--- src/rtl/display_scan_ctrl.sv ---
// Four-digit seven-segment scan scheduler with per-slot blanking, frame-aligned display latch and leading-zero blanking.
// Outputs are registered and track the slot counter after each edge; there is no backpressure, and load is a fire-and-forget strobe.
module display_scan_ctrl #(
    parameter int SCAN_DIV     = 1024,
    parameter int BLANK_CYCLES = 16
) (
    input  logic        clk,
    input  logic        rst_n,
    input  logic [15:0] digits_in,
    input  logic [3:0]  dp_in,
    input  logic        lz_blank,
    input  logic        load,
    output logic [3:0]  an,
    output logic [6:0]  seg,
    output logic        dp,
    output logic        frame_done
);

    localparam int CW = (SCAN_DIV > 1) ? $clog2(SCAN_DIV) : 1;
    localparam logic [CW-1:0] CNT_MAX = CW'(SCAN_DIV - 1);

    typedef enum logic {ST_BLANK, ST_DRIVE} state_t;

    state_t      state, state_nxt;
    logic [CW-1:0] cnt, cnt_nxt;
    logic [1:0]  idx, idx_nxt;
    logic        cnt_wrap, boundary;

    logic [15:0] disp_dig, disp_dig_nxt, pend_dig, pend_dig_nxt;
    logic [3:0]  disp_dp, disp_dp_nxt, pend_dp, pend_dp_nxt;
    logic        pend_vld, pend_vld_nxt;

    logic [3:0]  an_nxt;
    logic [6:0]  seg_nxt;
    logic        dp_nxt;
    logic [3:0]  nib;
    logic        lz_hide;

    function automatic logic [6:0] hex_decode(input logic [3:0] v);
        case (v)
            4'h0: hex_decode = 7'h40;
            4'h1: hex_decode = 7'h79;
            4'h2: hex_decode = 7'h24;
            4'h3: hex_decode = 7'h30;
            4'h4: hex_decode = 7'h19;
            4'h5: hex_decode = 7'h12;
            4'h6: hex_decode = 7'h02;
            4'h7: hex_decode = 7'h78;
            4'h8: hex_decode = 7'h00;
            4'h9: hex_decode = 7'h10;
            4'hA: hex_decode = 7'h08;
            4'hB: hex_decode = 7'h03;
            4'hC: hex_decode = 7'h46;
            4'hD: hex_decode = 7'h21;
            4'hE: hex_decode = 7'h06;
            default: hex_decode = 7'h0E;
        endcase
    endfunction

    // State register plus all datapath/output registers.
    always_ff @(posedge clk) begin
        if (!rst_n) begin
            state      <= ST_BLANK;
            cnt        <= '0;
            idx        <= 2'd0;
            disp_dig   <= 16'h0;
            disp_dp    <= 4'h0;
            pend_dig   <= 16'h0;
            pend_dp    <= 4'h0;
            pend_vld   <= 1'b0;
            an         <= 4'b1111;
            seg        <= 7'h7F;
            dp         <= 1'b1;
            frame_done <= 1'b0;
        end else begin
            state      <= state_nxt;
            cnt        <= cnt_nxt;
            idx        <= idx_nxt;
            disp_dig   <= disp_dig_nxt;
            disp_dp    <= disp_dp_nxt;
            pend_dig   <= pend_dig_nxt;
            pend_dp    <= pend_dp_nxt;
            pend_vld   <= pend_vld_nxt;
            an         <= an_nxt;
            seg        <= seg_nxt;
            dp         <= dp_nxt;
            frame_done <= boundary;
        end
    end

    // Next-state: counters, slot phase and the pending/display hand-off.
    always_comb begin
        cnt_wrap     = (cnt == CNT_MAX);
        cnt_nxt      = cnt_wrap ? '0 : cnt + 1'b1;
        idx_nxt      = cnt_wrap ? idx + 2'd1 : idx;
        boundary     = cnt_wrap && (idx == 2'd3);
        state_nxt    = (int'(cnt_nxt) < BLANK_CYCLES) ? ST_BLANK : ST_DRIVE;

        pend_dig_nxt = load ? digits_in : pend_dig;
        pend_dp_nxt  = load ? dp_in : pend_dp;
        pend_vld_nxt = boundary ? 1'b0 : (load | pend_vld);

        disp_dig_nxt = disp_dig;
        disp_dp_nxt  = disp_dp;
        if (boundary) begin
            if (load) begin
                disp_dig_nxt = digits_in;
                disp_dp_nxt  = dp_in;
            end else if (pend_vld) begin
                disp_dig_nxt = pend_dig;
                disp_dp_nxt  = pend_dp;
            end
        end
    end

    // Output decode is taken from next-state values so the registered pins line up with cnt/idx.
    always_comb begin
        nib = disp_dig_nxt[idx_nxt*4 +: 4];
        case (idx_nxt)
            2'd3:    lz_hide = (disp_dig_nxt[15:12] == 4'h0);
            2'd2:    lz_hide = (disp_dig_nxt[15:8] == 8'h0);
            2'd1:    lz_hide = (disp_dig_nxt[15:4] == 12'h0);
            default: lz_hide = 1'b0;
        endcase
        lz_hide = lz_hide & lz_blank;

        an_nxt  = 4'b1111;
        seg_nxt = 7'h7F;
        dp_nxt  = 1'b1;
        if (state_nxt == ST_DRIVE) begin
            dp_nxt = ~disp_dp_nxt[idx_nxt];
            if (!lz_hide) begin
                an_nxt  = ~(4'b0001 << idx_nxt);
                seg_nxt = hex_decode(nib);
            end
        end
    end

endmodule

--- config.mk ---
export PLATFORM = asap7
export DESIGN_NAME = display_scan_ctrl
export DESIGN_NICKNAME = d
export VERILOG_FILES = /design/src/rtl/display_scan_ctrl.sv
export SDC_FILE = /design/constraint.sdc
export NUM_CORES = 1
export LEC_CHECK = 0
export BUFFER_PORTS_ARGS = -buffer_cell BUFx2_ASAP7_75t_R
export CORE_MARGIN = 3
export CORE_UTILIZATION = 40
export CORNER = WC
export DETAILED_ROUTE_END_ITERATION = 10
export SKIP_CTS_REPAIR_TIMING = 1
export SLEW_MARGIN = 5
export SYNTH_ARGS = -nofsm -noshare
export SYNTH_HDL_FRONTEND = slang
export SYNTH_SLANG_ARGS = --single-unit
--- constraint.sdc ---
# times in ps, capacitances in fF
create_clock -name clk -period 877 [get_ports clk]
set_clock_uncertainty 20 [all_clocks]
set_input_delay 43.85 -clock clk [delete_from_list [all_inputs] [get_ports clk]]
set_output_delay 43.85 -clock clk [all_outputs]
set_load 1 [all_outputs]
==> flow_metrics.py, run 1 <==
metrics = {
    "clock_network": {
        "clock_path_buffers": 2,
        "insertion_delay_ps": 92,
        "clkSinkCount": 66,
        "htree_levels": 3,
        "clockRootBuffer": "BUFx4",
        "clk_pin_slew_worst_paths_ps": 37,
        "cts-buffers-inserted": 9,
        "cts_tree": "built",
    },
    "grt": {
        "grt_overflow": 0,
        "grt_pass1_wl_um": 1459,
        "track_usage_pct": 3.835,
        "grt_pass1_vias": 2932,
        "grt_max_degree": 32,
    },
    "route": {
        "vias_per_cell": 6.471,
        "ant_nets": 0,
        "drc": 0,
        "drtPass1Iterations": 3,
        "vias": 3229,
        "wl_m4_um": 76,
        "drt-initial-drc-count": 69,
        "wl_per_cell_um": 1.822,
        "wl_m3_um": 384,
        "totalWireLength_um": 909,
        "wirelength_m2_um": 414,
    },
    "power_and_ir_drop": {
        "p_leak_uw": 0.7058,
        "cellPowerDensity_mw_per_mm2": 2626,
        "ir_drop_uv": 1353,
    },
    "cells_and_area": {
        "mostFrequentLayoutCells": "DFFHQNx1 (66), BUFx2 (65), NOR2x1 (35)",
        "antenna_cells": 0,
        "design_area_um2": 56.09,
        "multi_input_area_um2": 26.45,
        "regArea_um2": 19.25,
        "fillers": 584,
        "layout-drive-gt1-share_pct": 41.53,
        "final_util_pct": 47.14,
        "final_nets": 438,
        "final_common_cell": "DFFHQNx1",
        "syn_to_final_growth_pct": 14.26,
    },
    "timing": {
        "final_max_slew_viol_count": 0,
        "fmax_ghz": 1.339,
        "rsz0062_at_grt": "no",
        "slew_headroom_pct": 38.15,
        "worst_pin_slew_ps": 197.9,
        "whs_ps": 0.8028,
        "tns_ps": 0,
        "setup_viol": 0,
        "fin_crit_ps": 747.1,
        "post-route-period-util_pct": 85.19,
        "hold_violations": 0,
    },
    "die": {
        "die-area_um2": 291.7,
        "die_y_um": 17.08,
        "io_pins": 37,
        "start_util_pct": 41.26,
        "row_count": 40,
        "core_area_um2": 119.0,
        "fp.dieW_um": 17.08,
    },
    "critical_path": {
        "required_ps": 943,
        "end_kind": "flip-flop",
        "arrival_ps": 813,
        "start_kind": "flip-flop",
        "crit_type": "flip-flop to flip-flop",
        "crit_fanout": 15,
    },
    "job": {
        "maxCapViolations": 0,
    },
    "worst_hold_path": {
        "worstHoldPathType": "input port to flip-flop",
    },
    "logic_synthesis": {
        "yosysWarnings": 1,
        "netlist_instances": 364,
        "syn-cell-area_um2": 49.09,
        "syn_nets": 388,
        "yosys_register_bits": 66,
        "ys_types": 35,
        "yosysSeqAreaShare_pct": 39.20,
        "syn_area_per_cell_um2": 0.1349,
    },
    "placed_design": {
        "placed_cell_area_um2": 51.88,
        "place.gp.congestion": 0.5513,
        "dpl.hpwl_um": 686.7,
        "io_buffers": 36,
    },
    "status": {
        "status": "complete, no violations",
    },
}
[cells by family (layout without fill, tap and decap cells)]
logic type               Yosys count  after routing  share of synthesized area (%)
XOR/XNOR                           5              5                          1.634
buffers and inverters             50            105                          6.920
AO/OA/AOI/OAI                     97             97                          23.49
flip-flops                        66             66                          39.20
adder cells (fa/ha/maj)            1              1                         0.2673
AND/OR/NAND/NOR                  145            145                          28.48
[layout make-up]
class | count | area share [%]
repair buffers | 65 | 8.448
clock buffers | 13 | 3.509
well taps | 80 | 4.159
inverters | 24 | 1.924
flip-flops and latches | 66 | 34.31
multi-input cells | 248 | 47.15
clock inverters | 3 | 0.4939
[power breakdown]
| part | switching [uW] | internal [uW] |
|---|---|---|
| clock | 26.5 | 36.1 |
| combinational | 5.75 | 5.59 |
| sequential | 1.02 | 71.7 |
[state kept, by name (all words and copies together) (netlist names)]
name,flops
disp_dp,4
pend_dig,16
pend_vld,1
cnt,10
frame_done,1
idx,2
pend_dp,4
disp_dig,16
seg,7
dp,1
an,4
[path summary, 6_finish.rpt]
path | startpoint | end | slack, ps | cells past startpoint
max | cnt[0] | seg[1] | 130 | 8
min | digits_in[12] | pend_dig[12] | 0.8 | 4
max reg2reg | cnt[0] | seg[1] | 130 | 8
min reg2reg | disp_dp[1] | disp_dp[1] | 77 | 2
[routing by layer]
| layer | global-route usage, % | vias up | share of wire [%] |
|---|---|---|---|
| M1 | - | 1362 | - |
| M3 | 6.597 | 110 | 42 |
| M6 | 0 | 0 | 0 |
| M7 | 0 | - | 0 |
| M2 | 9.299 | 1729 | 46 |
| M4 | 1.584 | 28 | 8.4 |
| M5 | 1.306 | 0 | 3.7 |
[metrics by stage]
stage	setup slack, ps	instances	power, uW
2_1_floorplan	226.2	364	83.95
3_3_place_gp	152.1	456	85.88
3_5_place_dp	136.0	456	85.95
4_1_cts	129.3	472	147.0
5_1_grt	103.4	499	151.6
6_report	129.9	499	147.3
[synth_stat cells]
master | n | area, um^2
AND3x1 | 12 | 1.050
AND2x2 | 23 | 2.012
NOR3x1 | 14 | 2.245
OR2x2 | 17 | 1.487
OR3x1 | 11 | 0.9623
XNOR2x2 | 3 | 0.4811
OAI21x1 | 7 | 0.8165
AO211x2 | 2 | 0.4666
AO21x1 | 22 | 1.925
INVx1 | 23 | 1.006
AO32x1 | 1 | 0.1166
AND5x1 | 1 | 0.1166
AOI211x1 | 6 | 1.050
INVx2 | 1 | 0.05832
BUFx2 | 16 | 1.166
OA211x2 | 15 | 1.750
AO221x2 | 1 | 0.1604
BUFx6f | 5 | 0.7290
NAND2x1 | 18 | 1.575
AOI22x1 | 1 | 0.1458
AO21x2 | 1 | 0.1021
AOI21x1 | 12 | 1.400
OA22x2 | 7 | 1.021
OA21x2 | 16 | 1.633
NOR2x1 | 35 | 3.062
MAJx2 | 1 | 0.1312
OR4x1 | 8 | 0.8165
DFFHQNx1 | 66 | 19.25
OA33x2 | 2 | 0.2916
OA31x2 | 1 | 0.2187
OR5x1 | 3 | 0.3499
XOR2x2 | 2 | 0.3208
BUFx3 | 5 | 0.4374
AO221x1 | 3 | 0.4374
AND4x1 | 3 | 0.3062
[critical path: stages, from the launching register on]
cell	delay, ps
DFFHQNx1	106
OR5x1	121
NOR2x1	100
OA211x2	99
OA33x2	63
OA211x2	81
NAND2x1	38
XNOR2x2	59
AO221x2	50
(Power assumes the default switching activity.)
==> inputs of run 2 (changes only) <==
--- a/config.mk
+++ b/config.mk
@@ -5,6 +5,7 @@
 export SDC_FILE = /design/constraint.sdc
 export NUM_CORES = 1
 export LEC_CHECK = 0
+export ABC_AREA = 1
 export BUFFER_PORTS_ARGS = -buffer_cell BUFx2_ASAP7_75t_R
 export CORE_MARGIN = 3
 export CORE_UTILIZATION = 40
==> constraint.sdc (replaced) <==
# times in ps, capacitances in fF
create_clock -name clk -period 877 [get_ports clk]
set_clock_uncertainty 20 [all_clocks]
set_input_delay 219.25 -clock clk [delete_from_list [all_inputs] [get_ports clk]]
set_output_delay 219.25 -clock clk [all_outputs]
set_load 1 [all_outputs]
==> flow_metrics.py, run 2 <==
metrics = {
    "route": {
        "vias": 4187,
        "drtPass1Iterations": 2,
        "wirelength_m2_um": 555,
        "vias_per_cell": 6.354,
        "ant_nets": 0,
        "drt-initial-drc-count": 66,
        "wl_m3_um": 569,
        "wl_per_cell_um": 1.933,
        "totalWireLength_um": 1274,
        "wl_m4_um": 111,
        "drc": 0,
    },
    "clock_network": {
        "cts_tree": "built",
        "cts-buffers-inserted": 9,
        "htree_levels": 3,
        "clkSinkCount": 66,
        "insertion_delay_ps": 96,
        "clock_path_buffers": 2,
        "clockRootBuffer": "BUFx4",
        "clk_pin_slew_worst_paths_ps": 35,
    },
    "power_and_ir_drop": {
        "p_leak_uw": 0.8754,
        "ir_drop_uv": 1047,
        "cellPowerDensity_mw_per_mm2": 2319,
    },
    "critical_path": {
        "arrival_ps": 746,
        "timing.rr.start": "cnt[0]",
        "worst-path-stages": 13,
        "cp_top_family": "simple AND/OR/NAND/NOR gates",
        "required_ps": 929,
        "crit_type": "flip-flop to flip-flop",
        "slowest_stage": "NAND3x2",
        "critPathBufInv": 2,
        "rr_worst_depth": 13,
        "timing.rr.end": "seg[1]",
        "crit_path_end": "seg[1]",
        "worst_path_most_repeated_cell": "NOR2x2",
        "cp-startpoint": "cnt[0]",
        "end_kind": "flip-flop",
        "start_kind": "flip-flop",
        "critPathMaxStageDelay_ps": 105,
        "crit_path_cell_trace": "NOR2x2, NAND2x2, NOR2x2, NAND3x2, AND2x4, INVx3, AOI21x1, NOR2x2, AOI21x1, NAND2x1, INVx1, NOR2x1, NAND2x2",
        "crit_fanout": 18,
        "r2r_setup_slack_ps": 184,
    },
    "placed_design": {
        "dpl.hpwl_um": 941.2,
        "dp.cells": 643,
        "place.gp.congestion": 0.5441,
        "io_buffers": 36,
    },
    "cells_and_area": {
        "final_cells": 659,
        "layout-drive-gt1-share_pct": 26.81,
        "syn_to_final_growth_pct": 8.875,
        "reg_top3": "disp_dig (16), pend_dig (16), cnt (10)",
        "antenna_cells": 0,
        "fillers": 805,
        "mostFrequentLayoutCells": "NOR2x1 (79), DFFHQNx1 (66), INVx1 (65)",
        "final_common_cell": "NOR2x1",
        "final_nets": 586,
    },
    "timing": {
        "post-route-period-util_pct": 79.06,
        "slew_headroom_pct": 32.49,
        "fmax_ghz": 1.442,
        "hold_violations": 0,
        "whs_ps": 78.10,
        "final_max_slew_viol_count": 0,
        "rsz0062_at_grt": "no",
        "fin_crit_ps": 693.3,
        "worst_pin_slew_ps": 216.0,
        "tns_ps": 0,
        "setup_viol": 0,
    },
    "logic_synthesis": {
        "yosysSeqAreaShare_pct": 29.88,
        "synth_comb_area_leader": "simple AND/OR/NAND/NOR gates",
        "syn_area_per_cell_um2": 0.1193,
        "syn-cell-area_um2": 64.40,
        "synthXorXnorAreaFrac_pct": 1.245,
        "syn_nets": 564,
        "yosysWarnings": 1,
        "synth.area.top_cells": "DFFHQNx1 (30%), NOR2x1 (11%), AOI21x1 (9.1%)",
        "yosys.area_share.simple_pct": 34.50,
        "ys_async_sr_fraction_pct": 0,
        "synth_top_cell_area_share_pct": 29.88,
        "synth_compound_area_share_pct": 24.47,
        "netlist_instances": 540,
        "yosys.cell_count.top_type": "NOR2x1",
        "yosys.area_share.adder_pct": 0,
        "yosys_register_bits": 66,
        "ys_top_cells_by_count": "NOR2x1 (79), INVx1 (67), DFFHQNx1 (66)",
        "ys_types": 31,
        "yosysTopAreaCell": "DFFHQNx1",
        "synth_ff_type": "DFFHQNx1",
    },
    "grt": {
        "grt_pass1_wl_um": 1999,
        "grt_overflow": 0,
        "grt_max_degree": 31,
        "track_usage_pct": 4.549,
        "grt_pass1_vias": 4034,
    },
    "worst_hold_path": {
        "worstHoldPathType": "flip-flop to flip-flop",
        "holdCritStartpoint": "pend_dp[2]",
    },
    "die": {
        "die_y_um": 18.69,
        "fp.dieW_um": 18.69,
        "row_count": 46,
        "start_util_pct": 41.04,
        "core_area_um2": 156.9,
        "die-area_um2": 349.2,
        "io_pins": 37,
    },
    "status": {
        "status": "complete, no violations",
    },
    "job": {
        "maxCapViolations": 0,
    },
}
[run 2: cell types whose count changed after synthesis, moves of 13 or more]
cell / previous run / this run
NOR2x1: 35 / 79
INVx1: 23 / 67
OAI21x1: 7 / 48
NAND2x1: 18 / 57
NAND3x1: 0 / 15
NOR3x1: 14 / 1
AOI21x1: 12 / 50
[run 2: tightest hold or removal path, cell delays in order, from the launching register on]
cell      delay, ps
DFFHQNx1         74
AO21x1           33
NOR2x1           15
[run 2: cell type report]
class	instances	area [um^2]	share of cell area, %
Clock buffer	14	2.552	3.639
Clock inverter	2	0.1750	0.2495
Inverter	72	3.339	4.762
Multi-Input combinational cell	369	38.78	55.31
Sequential cell	66	19.25	27.45
Tap cell	92	2.683	3.826
Timing Repair Buffer	44	3.339	4.762
[run 2: how the worst min path moves through the flow]
stage,to,slack [ps],depth (start not counted)
floorplan,pend_dp[0],73,2
global placement,pend_dp[2],77,2
detailed placement,pend_dp[2],78,2
CTS,pend_dp[2],78,2
global route,pend_dp[0],82,2
finish,pend_dp[2],78,2
[run 2: through the flow]
stage	utilization (%)	setup slack (ps)	instance area [um^2]	total power, uW
after floorplan	-	195.6	64.40	88.28
after global placement	42.94	152.3	67.39	90.30
after detailed placement	42.94	138.2	67.39	90.42
after CTS	44.68	184.5	70.12	163.9
after global routing	44.68	153.2	70.12	166.8
final	44.68	183.7	70.12	162.6
[run 2: kinds of logic after synthesis]
kind of cell              after synthesis
buffers and inverters                 105
DFF                                    66
and+or+nand+nor                       223
xor gates and xnor gates                5
AOI/OAI and AO/OA                     141
[run 2: metal layers]
layer  up-vias  track usage (%)  share of wire, %
M1        1747                -                 -
M2        2269            10.64                44
M3         146            8.121                45
M4          25            2.220               8.7
M5           0            1.224               2.9
M6           0                0                 0
M7           -                0                 0
[run 2: report_power, final]
group | internal [uW] | switching [uW]
logic | 5.84 | 8.23
registers | 71.5 | 1.25
clock network | 47.5 | 27.5
==> inputs of run 3 (changes only) <==
==> constraint.sdc (replaced) <==
# times in ps, capacitances in fF
create_clock -name clk -period 610 [get_ports clk]
set_clock_uncertainty 20 [all_clocks]
set_input_delay 152.5 -clock clk [delete_from_list [all_inputs] [get_ports clk]]
set_output_delay 152.5 -clock clk [all_outputs]
set_load 1 [all_outputs]
==> flow_metrics.py, run 3 (synthesized netlist as in run 2, its figures left out) <==
metrics = {
    "grt": {
        "grt_overflow": 0,
        "grt_max_degree": 31,
        "grt_pass1_wl_um": 2034,
        "grt_pass1_vias": 4041,
        "track_usage_pct": 4.571,
    },
    "status": {
        "status": "complete, no violations",
    },
    "timing": {
        "post-route-period-util_pct": 97.39,
        "fin_crit_ps": 594.1,
        "hold_violations": 0,
        "worst_pin_slew_ps": 167.2,
        "setup_viol": 0,
        "slew_headroom_pct": 47.75,
        "final_max_slew_viol_count": 0,
        "fmax_ghz": 1.683,
    },
    "clock_network": {
        "clkSinkCount": 66,
        "htree_levels": 3,
        "cts-buffers-inserted": 9,
        "clockRootBuffer": "BUFx4",
        "insertion_delay_ps": 95,
        "cts_tree": "built",
        "clock_path_buffers": 2,
        "clk_pin_slew_worst_paths_ps": 34,
    },
    "route": {
        "totalWireLength_um": 1262,
        "wl_m3_um": 575,
        "vias_per_cell": 6.268,
        "wl_m4_um": 97,
        "drc": 0,
        "wl_per_cell_um": 1.829,
        "wirelength_m2_um": 538,
        "vias": 4325,
        "ant_nets": 0,
        "drtPass1Iterations": 4,
        "drt-initial-drc-count": 75,
    },
    "cells_and_area": {
        "mostFrequentLayoutCells": "NOR2x1 (79), DFFHQNx1 (66), INVx1 (65)",
        "final_cells": 690,
        "fillers": 867,
        "syn_to_final_growth_pct": 12.25,
        "multi_input_area_um2": 38.81,
        "final_nets": 617,
        "regArea_um2": 19.25,
        "final_common_cell": "NOR2x1",
        "layout-drive-gt1-share_pct": 30.60,
        "antenna_cells": 0,
        "reg_top3": "disp_dig (16), pend_dig (16), cnt (10)",
        "design_area_um2": 72.29,
    },
    "critical_path": {
        "arrival_ps": 648,
        "required_ps": 664,
        "critPathMaxStageDelay_ps": 101,
        "slowest_stage": "DFFHQNx1",
        "crit_path_cell_trace": "NOR2x2, NAND2x2, NOR2x2, BUFx2, NAND3x1, NAND2x2, BUFx6f, OAI21x1, AOI21x1, NOR2x2, BUFx3, NAND2x1, AOI21x1, NOR2x1, NAND2x1",
        "end_kind": "flip-flop",
        "start_kind": "flip-flop",
        "crit_fanout": 18,
        "crit_type": "flip-flop to flip-flop",
        "worst_path_most_repeated_cell": "NOR2x2",
    },
    "power_and_ir_drop": {
        "seq_power_share_pct": 50.2,
        "intPower_uw": 153.9,
        "ir_drop_uv": 1131,
        "p_comb_share_pct": 10.6,
        "p_leak_uw": 0.9411,
        "switchingPower_uw": 53.80,
        "p_sw_share_pct": 25.78,
        "clkPwrFrac_pct": 39.2,
        "cellPowerDensity_mw_per_mm2": 2886,
    },
    "die": {
        "io_pins": 37,
        "start_util_pct": 41.04,
        "die-area_um2": 349.2,
        "core_area_um2": 156.9,
        "fp.dieW_um": 18.69,
        "die_y_um": 18.69,
        "row_count": 46,
    },
    "placed_design": {
        "dpl.hpwl_um": 983.4,
        "dp.cells": 662,
        "place.gp.congestion": 0.5504,
        "io_buffers": 36,
        "placed_cell_area_um2": 69.30,
    },
    "job": {
        "maxCapViolations": 0,
    },
    "worst_hold_path": {
        "worstHoldPathType": "flip-flop to flip-flop",
    },
}
[run 3: power groups by stage]
stage               sequential (uW)  combinational (uW)  clock [uW]
finish                          105                22.2        81.8
global route                    105                23.4        86.7
CTS                             105                21.8        83.4
detailed placement              109                21.7           0
global placement                109                21.7           0
floorplan                       108                18.2           0
[run 3: worst max-delay path: cells and delay by family (launching register included)]
family | cells | cell delay [ps]
DFF | 1 | 101
and+or+nand+nor | 9 | 244
buffers and inverters | 3 | 126
AOI/OAI and AO/OA | 3 | 69
[run 3: layout make-up]
type	count	share of cell area (%)
flip-flops and latches	66	26.62
inverters	72	4.639
repair buffers	75	8.633
clock inverters	5	0.5446
well taps	92	3.711
multi-input cells	369	53.69
clock buffers	11	2.158
[run 3: per-layer routing]
layer	vias up	global-route usage, %	part of all wire (%)
M2	2313	10.61	43
M7	-	0	0
M4	35	1.758	7.7
M5	0	1.594	4.0
M3	168	8.309	46
M6	0	0	0
M1	1809	-	-
[run 3: metrics by stage]
| step | setup WS, ps | setup TNS, ps | power, uW | hold WS [ps] | utilization [%] |
|---|---|---|---|---|---|
| floorplan | 5.974 | 0 | 126.6 | 73.46 | - |
| global placement | -18.08 | -102.5 | 130.3 | 77.69 | 44.16 |
| detailed placement | -26.16 | -196.9 | 130.4 | 76.10 | 44.16 |
| CTS | -25.30 | -158.2 | 209.9 | 76.97 | 45.40 |
| global route | -2.104 | -4.449 | 214.8 | 77.03 | 46.06 |
| finish | 15.90 | 0 | 208.7 | 76.54 | 46.06 |
[run 3: worst paths after layout]
path                            startpoint         end  slack (ps)  depth (start not counted)
worst min register to register  pend_dp[2]  pend_dp[2]          77                          2
worst min-delay path            pend_dp[2]  pend_dp[2]          77                          2
worst max-delay path                cnt[0]      seg[0]          16                         15
worst max register to register      cnt[0]      seg[0]          16                         15
